<file path="src/rtl/img_readout_packer.sv">
// img_readout_packer
// Accepts pixel words from the SDRAM readout stream, optionally keeps only the
// even-indexed pixels, and splits each kept pixel into OUT_W-bit beats held in
// a beat FIFO. The SPI side pulls beats one at a time and is told through
// chunk_ready when a full chunk, or the final short chunk, can be pulled
// without underrunning.
//
// state    | meaning
// ---------+-------------------------------------------------------------
// S_IDLE   | waiting for start; no pixels accepted
// S_RUN    | accepting pixels until cfg_pixelCount have been consumed
// S_DRAIN  | all pixels consumed; waiting for the FIFO to empty
// S_DONE   | one-cycle completion pulse, then back to S_IDLE

module img_readout_packer #(
    parameter int PIXEL_W     = 16,
    parameter int OUT_W       = 8,
    parameter int DEPTH       = 64,
    parameter int CHUNK_BEATS = 32,
    parameter int COUNT_W     = 24
) (
    input  logic               clk,
    input  logic               rst,
    input  logic               start,
    input  logic [COUNT_W-1:0] cfg_pixelCount,
    input  logic               cfg_skip,
    input  logic               in_valid,
    input  logic [PIXEL_W-1:0] in_data,
    output logic               in_ready,
    input  logic               out_ready,
    output logic               out_valid,
    output logic [OUT_W-1:0]   out_data,
    output logic               chunk_ready,
    output logic               busy,
    output logic               done,
    output logic               underrun
);

    localparam int R  = PIXEL_W / OUT_W;
    localparam int AW = $clog2(DEPTH);
    localparam int CW = AW + 1;
    localparam int BW = COUNT_W + 2;

    localparam logic [1:0] S_IDLE  = 2'd0;
    localparam logic [1:0] S_RUN   = 2'd1;
    localparam logic [1:0] S_DRAIN = 2'd2;
    localparam logic [1:0] S_DONE  = 2'd3;

    logic [1:0]         state;
    logic [COUNT_W-1:0] pix_count;
    logic               skip_odd;
    logic [COUNT_W-1:0] pix_idx;

    logic [OUT_W-1:0]   mem [DEPTH];
    logic [AW-1:0]      wr_ptr;
    logic [AW-1:0]      rd_ptr;
    logic [CW-1:0]      occ;
    logic [BW-1:0]      beats_left;
    logic               chunk_ready_q;
    logic               underrun_q;

    logic               start_ok;
    logic               accept;
    logic               wr_en;
    logic               pop;
    logic               last_pix;
    logic [COUNT_W-1:0] kept_pix;
    logic [BW-1:0]      kept_beats;

    // Handshake decode and start-time beat accounting.
    always_comb begin
        start_ok   = start && (state == S_IDLE);
        in_ready   = (state == S_RUN) && (occ <= CW'(DEPTH - R));
        accept     = in_valid && in_ready;
        // odd-indexed pixels are consumed but never written when decimating
        wr_en      = accept && !(skip_odd && pix_idx[0]);
        pop        = out_ready && (occ != '0);
        last_pix   = (pix_idx == (pix_count - COUNT_W'(1)));
        kept_pix   = cfg_skip ? ((cfg_pixelCount >> 1) + COUNT_W'(cfg_pixelCount[0]))
                              : cfg_pixelCount;
        kept_beats = BW'(kept_pix) * BW'(R);
    end

    // Output decode; out_data is forced to zero while the FIFO is empty so
    // stale storage never leaks onto the SPI mux.
    always_comb begin
        out_valid   = (occ != '0);
        out_data    = out_valid ? mem[rd_ptr] : '0;
        chunk_ready = chunk_ready_q;
        underrun    = underrun_q;
        busy        = (state != S_IDLE);
        done        = (state == S_DONE);
    end

    // Sequencing FSM: config latch, pixel index and state transitions.
    always_ff @(posedge clk) begin
        if (rst) begin
            state     <= S_IDLE;
            pix_count <= '0;
            skip_odd  <= 1'b0;
            pix_idx   <= '0;
        end else begin
            case (state)
                S_IDLE: begin
                    if (start) begin
                        pix_count <= cfg_pixelCount;
                        skip_odd  <= cfg_skip;
                        pix_idx   <= '0;
                        state     <= (cfg_pixelCount == '0) ? S_DONE : S_RUN;
                    end
                end
                S_RUN: begin
                    if (accept) begin
                        pix_idx <= pix_idx + COUNT_W'(1);
                        if (last_pix) begin
                            state <= S_DRAIN;
                        end
                    end
                end
                S_DRAIN: begin
                    if (occ == '0) begin
                        state <= S_DONE;
                    end
                end
                default: begin
                    state <= S_IDLE;
                end
            endcase
        end
    end

    // Beat storage: a kept pixel is written as R consecutive beats, LS slice first.
    always_ff @(posedge clk) begin
        if (wr_en) begin
            for (int k = 0; k < R; k++) begin
                mem[wr_ptr + AW'(k)] <= in_data[k*OUT_W +: OUT_W];
            end
        end
    end

    // FIFO pointers and occupancy; pointers wrap naturally modulo DEPTH.
    always_ff @(posedge clk) begin
        if (rst) begin
            wr_ptr <= '0;
            rd_ptr <= '0;
            occ    <= '0;
        end else begin
            if (wr_en) begin
                wr_ptr <= wr_ptr + AW'(R);
            end
            if (pop) begin
                rd_ptr <= rd_ptr + AW'(1);
            end
            occ <= occ + (wr_en ? CW'(R) : CW'(0)) - (pop ? CW'(1) : CW'(0));
        end
    end

    // Beats still owed to the consumer for the current transfer.
    always_ff @(posedge clk) begin
        if (rst) begin
            beats_left <= '0;
        end else if (start_ok) begin
            beats_left <= kept_beats;
        end else if (pop && (beats_left != '0)) begin
            beats_left <= beats_left - BW'(1);
        end
    end

    // Chunk availability, registered from the current occupancy: either a full
    // chunk is buffered or everything that is still owed is buffered.
    always_ff @(posedge clk) begin
        if (rst) begin
            chunk_ready_q <= 1'b0;
        end else begin
            chunk_ready_q <= (occ >= CW'(CHUNK_BEATS)) ||
                             ((BW'(occ) == beats_left) && (beats_left != '0));
        end
    end

    // Sticky underrun flag; a pull on an empty FIFO wins over a same-cycle start.
    always_ff @(posedge clk) begin
        if (rst) begin
            underrun_q <= 1'b0;
        end else if (out_ready && (occ == '0)) begin
            underrun_q <= 1'b1;
        end else if (start_ok) begin
            underrun_q <= 1'b0;
        end
    end

endmodule
</file>
<file path="config.mk">
export PLATFORM = asap7
export DESIGN_NAME = img_readout_packer
export DESIGN_NICKNAME = d
export VERILOG_FILES = /design/src/rtl/img_readout_packer.sv
export SDC_FILE = /design/constraint.sdc
export NUM_CORES = 1
export LEC_CHECK = 0
export BUFFER_PORTS_ARGS = -buffer_cell BUFx2_ASAP7_75t_R
export CAP_MARGIN = 20
export CORE_ASPECT_RATIO = 0.7
export CORE_UTILIZATION = 45
export CORNER = BC
export DETAILED_ROUTE_END_ITERATION = 8
export SLEW_MARGIN = 20
export SYNTH_ARGS = -nofsm -noshare
export SYNTH_HDL_FRONTEND = slang
export SYNTH_SLANG_ARGS = --single-unit
</file>
<file path="constraint.sdc">
# times in ps, capacitances in fF
create_clock -name clk -period 370 [get_ports clk]
set_input_delay 74 -clock clk [delete_from_list [all_inputs] [get_ports clk]]
set_output_delay 74 -clock clk [all_outputs]
set_load 5 [all_outputs]
</file>
==> impl_metrics.json, run 1 <==
{
  "worst_slew_pin_slew_ps": 154,
  "cts_sinks": 615,
  "violations": "negative setup slack",
  "reg2regPathDepth": 7,
  "crit_cells": 11,
  "ctsHoldBuffers": 0,
  "ant_nets": 0,
  "grtUsageTotal_pct": 11.2,
  "synth_fa_ha_area_share_pct": 0.0453,
  "synth.net_count": 3670,
  "place_congestion": 0.598,
  "worst_path_most_repeated_cell": "BUFx12f",
  "cts_max_level": 1,
  "io_buffers": 59,
  "slew_viol_final": 0,
  "path_cells": "BUFx12f > BUFx12f > BUFx12f > NAND2x1 > OA211x2 > OR3x1 > AND3x1 > OR3x1 > AND3x1 > OA21x2 > BUFx6f",
  "core_um2": 989,
  "cap_violations": 0,
  "wl_m4_mm": 1.19,
  "vias": 32200,
  "grt_max_degree": 61,
  "p_per_area_nw_per_um2": 16500,
  "postRouteWirelength_mm": 10.9,
  "whs_path_depth": 3,
  "critical_path.startpoint_type": "register",
  "status": "finished with violations",
  "irDropWorstVdd_mv": 9.06,
  "synthSimpleGateAreaFrac_pct": 24.3,
  "fp.dieH_um": 28.5,
  "drc": 0,
  "criticalPathCategory": "register to output port",
  "grt_pass1_wl_mm": 16.0,
  "async_flop_share_pct": 0,
  "clk_pin_slew_ps": 15,
  "fin_area_um2": 472,
  "synth-xor-area-share_pct": 2.53,
  "grt-ovfl-total": 0,
  "fin_crit_sh_pct": 114,
  "syn_inst": 3623,
  "cts_tree": "done",
  "fmax_ghz": 2.36,
  "stdcell_count": 3793,
  "fin_skew_ps": 9.91,
  "seqCellArea_um2": 179,
  "drt-vias-per-instance": 8.48,
  "wl_m2_mm": 4.79,
  "crit_fanout": 25,
  "crit_family": "simple AND/OR/NAND/NOR gates",
  "root_buffer": "BUFx8",
  "diodes": 0,
  "syn2layout_area_growth_pct": 4.75,
  "synth_compound_area_share_pct": 24.9,
  "hold_class": "input pin to register",
  "max_stage_delay_ps": 53,
  "drtPass1Iterations": 5,
  "finalSetupViolCount": 8,
  "grt_pass1_vias": 27800,
  "die_x_um": 39.8,
  "clockBufferDepth": 3,
  "synth_comb_area_leader": "compound AO/OA/AOI/OAI gates",
  "seq_area_frac_synth_pct": 39.8,
  "synth_seq_cells": 615,
  "fin_nets": 3573,
  "clk_latency_ps": 82,
  "boundaryPins": 60,
  "synth_warnings": 1,
  "synth_area_um2": 450,
  "dp_cells": 3703,
  "timing.final.hold_violations": 0,
  "drt-initial-drc-count": 766,
  "dpl-instance-area_um2": 448,
  "whs_ps": 16.6,
  "slew-limit-headroom_pct": 51.9,
  "dieArea_um2": 1130,
  "syn_avg_cell_area_um2": 0.124,
  "numCtsBuffers": 30,
  "wire_per_inst_um": 2.87,
  "total_power_mw": 7.78,
  "rsz0062_at_grt": "true",
  "worstPathRequired_ps": 296,
  "multiInputGateArea_um2": 234,
  "drive_gt1_share_pct": 30.5,
  "initial_core_util_pct": 45.6,
  "crit_buf_inv": 4,
  "cp.arrival_ps": 349,
  "p_leak_nw": 333,
  "rows": 97,
  "fillCellCount": 4846,
  "synth_top_flop_cell": "DFFHQNx1",
  "synth.distinct_cells": 47,
  "final.min_clock_period_ps": 423,
  "wl_m3_mm": 4.76,
  "cp_slowest_cell": "DFFHQNx3",
  "finalWorstSetupSlack_ps": -53.1,
  "cp-end-kind": "output port",
  "detailed_place_hpwl_mm": 6.77
}
[final timing paths]
| kind | startpoint | to | slack (ps) |
|---|---|---|---|
| worst max-delay path | register | out_data[1] | -53 |
| worst min-delay path | out_ready | occ[0] | 17 |
| worst max register to register | state[0] | mem[1][3] | 41 |
| worst min register to register | mem[8][1] | mem[8][1] | 38 |
[routing by layer]
| metal | global-route usage (%) | share of wire [%] |
|---|---|---|
| M7 | 0 | 0 |
| M6 | 0 | 0 |
| M5 | 1.15 | 1.5 |
| M4 | 2.62 | 11 |
| M3 | 20.4 | 44 |
| M2 | 30.5 | 44 |
[worst register-to-register path: cells and delay by family, from the launching register on]
family / cells / stage delay (ps)
compound gates: 1 / 19
buf+inv: 1 / 30
flops: 1 / 57
simple gates: 5 / 220
[final cells by class]
type / count / area share (%)
Multi-Input combinational cell: 2376 / 49.5
Clock buffer: 44 / 2.71
Timing Repair Buffer: 188 / 4.90
Clock inverter: 12 / 0.399
Tap cell: 243 / 1.50
Sequential cell: 615 / 38.0
Inverter: 315 / 2.93
[where the power goes]
group | internal, mW | switching [mW] | leakage, nW
logic | 1.51 | 1.22 | 230
clock network | 1.01 | 0.939 | 13.7
registers | 2.87 | 0.224 | 89.1
total | 5.40 | 2.39 | 333
[through the flow]
stage | utilization [%] | TNS (ps) | setup WS [ps]
4_1_cts | 47.5 | -405 | -52.4
3_5_place_dp | 45.4 | 0 | 19.1
6_report | 47.7 | -401 | -53.1
3_3_place_gp | 45.4 | 0 | 19.8
2_1_floorplan | - | 0 | 54.6
5_1_grt | 47.7 | -480 | -62.0
[Yosys cell counts, drive strengths merged (4+ instances only)]
library cell  instances  area, um^2
NAND3                 5       0.802
OR4                  19        2.01
AO32                 10        1.17
AND4                 34        3.48
INV                 315        13.8
OR2                  28        2.54
AND5                 16        2.39
BUF                 317        23.7
OR5                   8       0.948
XOR2                 17        2.73
AND2                 51        4.64
AO221                 5       0.729
OA21                363        37.0
XNOR2                54        8.69
NAND2               562        49.2
AOI21                22        2.57
AO21                354        31.0
OR3                 177        15.6
AOI211                4       0.700
NOR2                189        16.5
DFFHQN              615         179
OAI21                20        2.33
OA211               295        34.4
AND3                126        11.0
[registers in the layout, summed over array words and instances (netlist names), named ones only]
| name | cells |
|---|---|
| mem | 512 |
| beats_left | 26 |
| pix_count | 24 |
| pix_idx | 24 |
| occ | 7 |
| rd_ptr | 6 |
| wr_ptr | 5 |
| state | 2 |
| chunk_ready | 1 |
| skip_odd | 1 |
| underrun | 1 |
[cells in the final DEF, fill, tap and decap left out, types with 10 or more instances in the layout]
cell,synthesis,final
AND2x2,48,47
AND3x1,126,124
AND4x1,33,33
AND5x1,13,13
AO21x1,354,352
AO32x1,10,10
AOI21x1,22,22
BUFx12f,0,21
BUFx16f,0,30
BUFx2,284,55
BUFx3,29,56
BUFx4f,3,16
BUFx6f,1,39
DFFHQNx1,615,612
INVx1,315,313
NAND2x1,561,560
NOR2x1,189,189
OA211x2,295,295
OA21x2,363,363
OAI21x1,20,20
OR2x2,25,25
OR3x1,174,174
OR4x1,14,14
XNOR2x2,52,52
XOR2x2,17,17
[logic make-up after synthesis]
kind of cell	after synthesis
fa+ha+maj	1
compound gates	1086
buf+inv	632
simple gates	1218
flops	615
xor+xnor	71
[timing repair]
action	in CTS	in global routing
gates resized for setup	97	29
endpoints found under the setup margin	8	8
cloned	17	5
endpoints found under the hold margin	0	0
setup buffers	6	6
pin swaps	16	34
Power figures use the tool's default switching activity.
==> inputs of run 2 (changes only) <==
--- a/config.mk
+++ b/config.mk
@@ -11,6 +11,7 @@
 export CORE_UTILIZATION = 45
 export CORNER = BC
 export DETAILED_ROUTE_END_ITERATION = 8
+export SETUP_SLACK_MARGIN = 40.0
 export SLEW_MARGIN = 20
 export SYNTH_ARGS = -nofsm -noshare
 export SYNTH_HDL_FRONTEND = slang
==> run 2 against run 1 <==
The run still ends with negative setup slack unresolved. Clock-buffer cell count unchanged. Combinational power about the same. Critical path depth unchanged. Cell area about the same. Clock skew up 0.14 ps. Sequential share of layout area about the same. First-iteration DRC count up 1.4%. Routed wire length up 0.17%. Maximum frequency down 0.22%. Sequential power about the same. Cell count unchanged. Largest cell class unchanged.
==> impl_metrics.json, run 2 (same netlist as run 1, synthesis figures left out) <==
{
  "status": "finished with violations",
  "violations": "negative setup slack",
  "grt_pass1_vias": 27800,
  "final.min_clock_period_ps": 424,
  "switching_share_pct": 30.6,
  "cap_violations": 0,
  "use_m3_pct": 20.4,
  "io_buffers": 59,
  "cp.arrival_ps": 350,
  "fillCellCount": 4847,
  "ctsHoldBuffers": 0,
  "power_switching_mw": 2.39,
  "postRouteWirelength_mm": 10.9,
  "total_power_mw": 7.78,
  "die_x_um": 39.8,
  "combPwrFrac_pct": 35.2,
  "fmax_ghz": 2.36,
  "p_int_mw": 5.40,
  "boundaryPins": 60,
  "grt-ovfl-total": 0,
  "ant_nets": 0,
  "core_um2": 989,
  "drive_gt1_share_pct": 30.5,
  "cts_max_level": 1,
  "place_congestion": 0.598,
  "clk_pin_slew_ps": 15,
  "grt_pass1_wl_mm": 16.0,
  "whs_ps": 16.3,
  "grtUsagem2_pct": 30.5,
  "slew-limit-headroom_pct": 48.4,
  "grtUsageTotal_pct": 11.2,
  "dp_slack_ps": 19.1,
  "rsz0062_at_grt": "true",
  "worst_slew_pin_slew_ps": 165,
  "final_cell_mix": "DFFHQNx1 (612), NAND2x1 (560), OA21x2 (363)",
  "top_regs": "mem: 512 flops, beats_left: 26 flops",
  "layout_commonest_cell": "DFFHQNx1",
  "hold_class": "input pin to register",
  "root_buffer": "BUFx8",
  "largest_reg_flops": 512,
  "gr-max-usage-layer": "M2",
  "gr-usage-m4_pct": 2.62,
  "syn2layout_area_growth_pct": 4.78,
  "fin_crit_sh_pct": 115,
  "clk_latency_ps": 82,
  "crit_fanout": 25,
  "wl_m2_mm": 4.81,
  "rows": 97,
  "cp-end-kind": "output port",
  "vias": 32100,
  "clkPwrFrac_pct": 25.1,
  "dieArea_um2": 1130,
  "finalWorstSetupSlack_ps": -54.1,
  "cts_sinks": 615,
  "numCtsBuffers": 30,
  "wl_m3_mm": 4.77,
  "irDropWorstVdd_mv": 9.04,
  "worstPathRequired_ps": 296,
  "fp.dieH_um": 28.5,
  "p_per_area_nw_per_um2": 16500,
  "initial_core_util_pct": 45.6,
  "fin_nets": 3573,
  "drt-initial-drc-count": 777,
  "critical_path.startpoint_type": "register",
  "largest_register": "mem",
  "seq_power_share_pct": 39.8,
  "timing.final.hold_violations": 0,
  "p_leak_nw": 333,
  "finalSetupViolCount": 8,
  "cts_tree": "done",
  "clockBufferDepth": 3,
  "criticalPathCategory": "register to output port",
  "dp_cells": 3703,
  "drc": 0,
  "detailed_place_hpwl_mm": 6.77,
  "grt_max_degree": 61,
  "drt-vias-per-instance": 8.46,
  "slew_viol_final": 0,
  "wl_m4_mm": 1.17,
  "diodes": 0,
  "wire_per_inst_um": 2.88,
  "drtPass1Iterations": 4,
  "fin_skew_ps": 10.1,
  "stdcell_count": 3793
}
## run 2: cell count changes in the layout (fill, tap and decap cells not counted)
| cell | previous run | this run |
|---|---|---|
| AND2x2 | 47 | 46 |
| AND2x4 | 4 | 5 |
| NOR2x1 | 189 | 188 |
| NOR2x2 | 0 | 1 |
| OR2x2 | 25 | 24 |
| OR2x4 | 3 | 4 |
| OR4x1 | 14 | 13 |
| OR4x2 | 5 | 6 |
## run 2: area by class of cell
| type | instances | area [um^2] | area share (%) |
|---|---|---|---|
| Clock buffer | 44 | 12.8 | 2.71 |
| Clock inverter | 12 | 1.88 | 0.398 |
| Inverter | 315 | 13.8 | 2.93 |
| Multi-Input combinational cell | 2376 | 234 | 49.6 |
| Sequential cell | 615 | 179 | 38.0 |
| Tap cell | 243 | 7.09 | 1.50 |
| Timing Repair Buffer | 188 | 23.1 | 4.90 |
## run 2: final timing paths
check / startpoint / endpoint / slack, ps / cells after the start
setup / recovery: register / out_data[1] / -54 / 11
hold / removal: out_ready / occ[0] / 16 / 3
setup reg to reg: state[0] / mem[2][0] / 47 / 8
hold reg to reg: mem[8][1] / mem[8][1] / 38 / 1
## run 2: critical path, cell delays in order, from the launching register on
cell,delay [ps]
DFFHQNx3,53
BUFx12f,19
BUFx12f,16
BUFx12f,18
NAND2x1,9
OA211x2,26
OR3x1,20
AND3x1,18
OR3x1,22
AND3x1,15
OA21x2,20
BUFx6f,15
## run 2: power groups by stage
stage	sequential (mW)	combinational [mW]	clock (mW)
floorplan	3.15	2.25	0
global placement	3.18	2.50	0
detailed placement	3.19	2.52	0
CTS	3.10	2.67	1.97
global route	3.11	2.84	2.03
finish	3.10	2.74	1.95
## run 2: stage by stage
step	cell area (um^2)	util (%)	TNS, ps
after floorplan	450	-	0
after global placement	448	45.4	0
after detailed placement	448	45.4	0
after CTS	469	47.5	-405
after global routing	472	47.7	-479
final	472	47.7	-394
## run 2: metal layers
| layer | vias to the layer above | part of all wire, % |
|---|---|---|
| M3 | 1987 | 44 |
| M2 | 18000 | 44 |
| M6 | 0 | 0 |
| M5 | 2 | 1.5 |
| M4 | 145 | 11 |
| M7 | - | 0 |
| M1 | 12000 | - |
## run 2: repair_timing
| action | 4_1_cts | 5_1_grt |
|---|---|---|
| setup buffers | 6 | 6 |
| cloned | 17 | 5 |
| pin swaps | 16 | 34 |
| resized for setup | 97 | 33 |
| endpoints found under the setup margin | 8 | 17 |
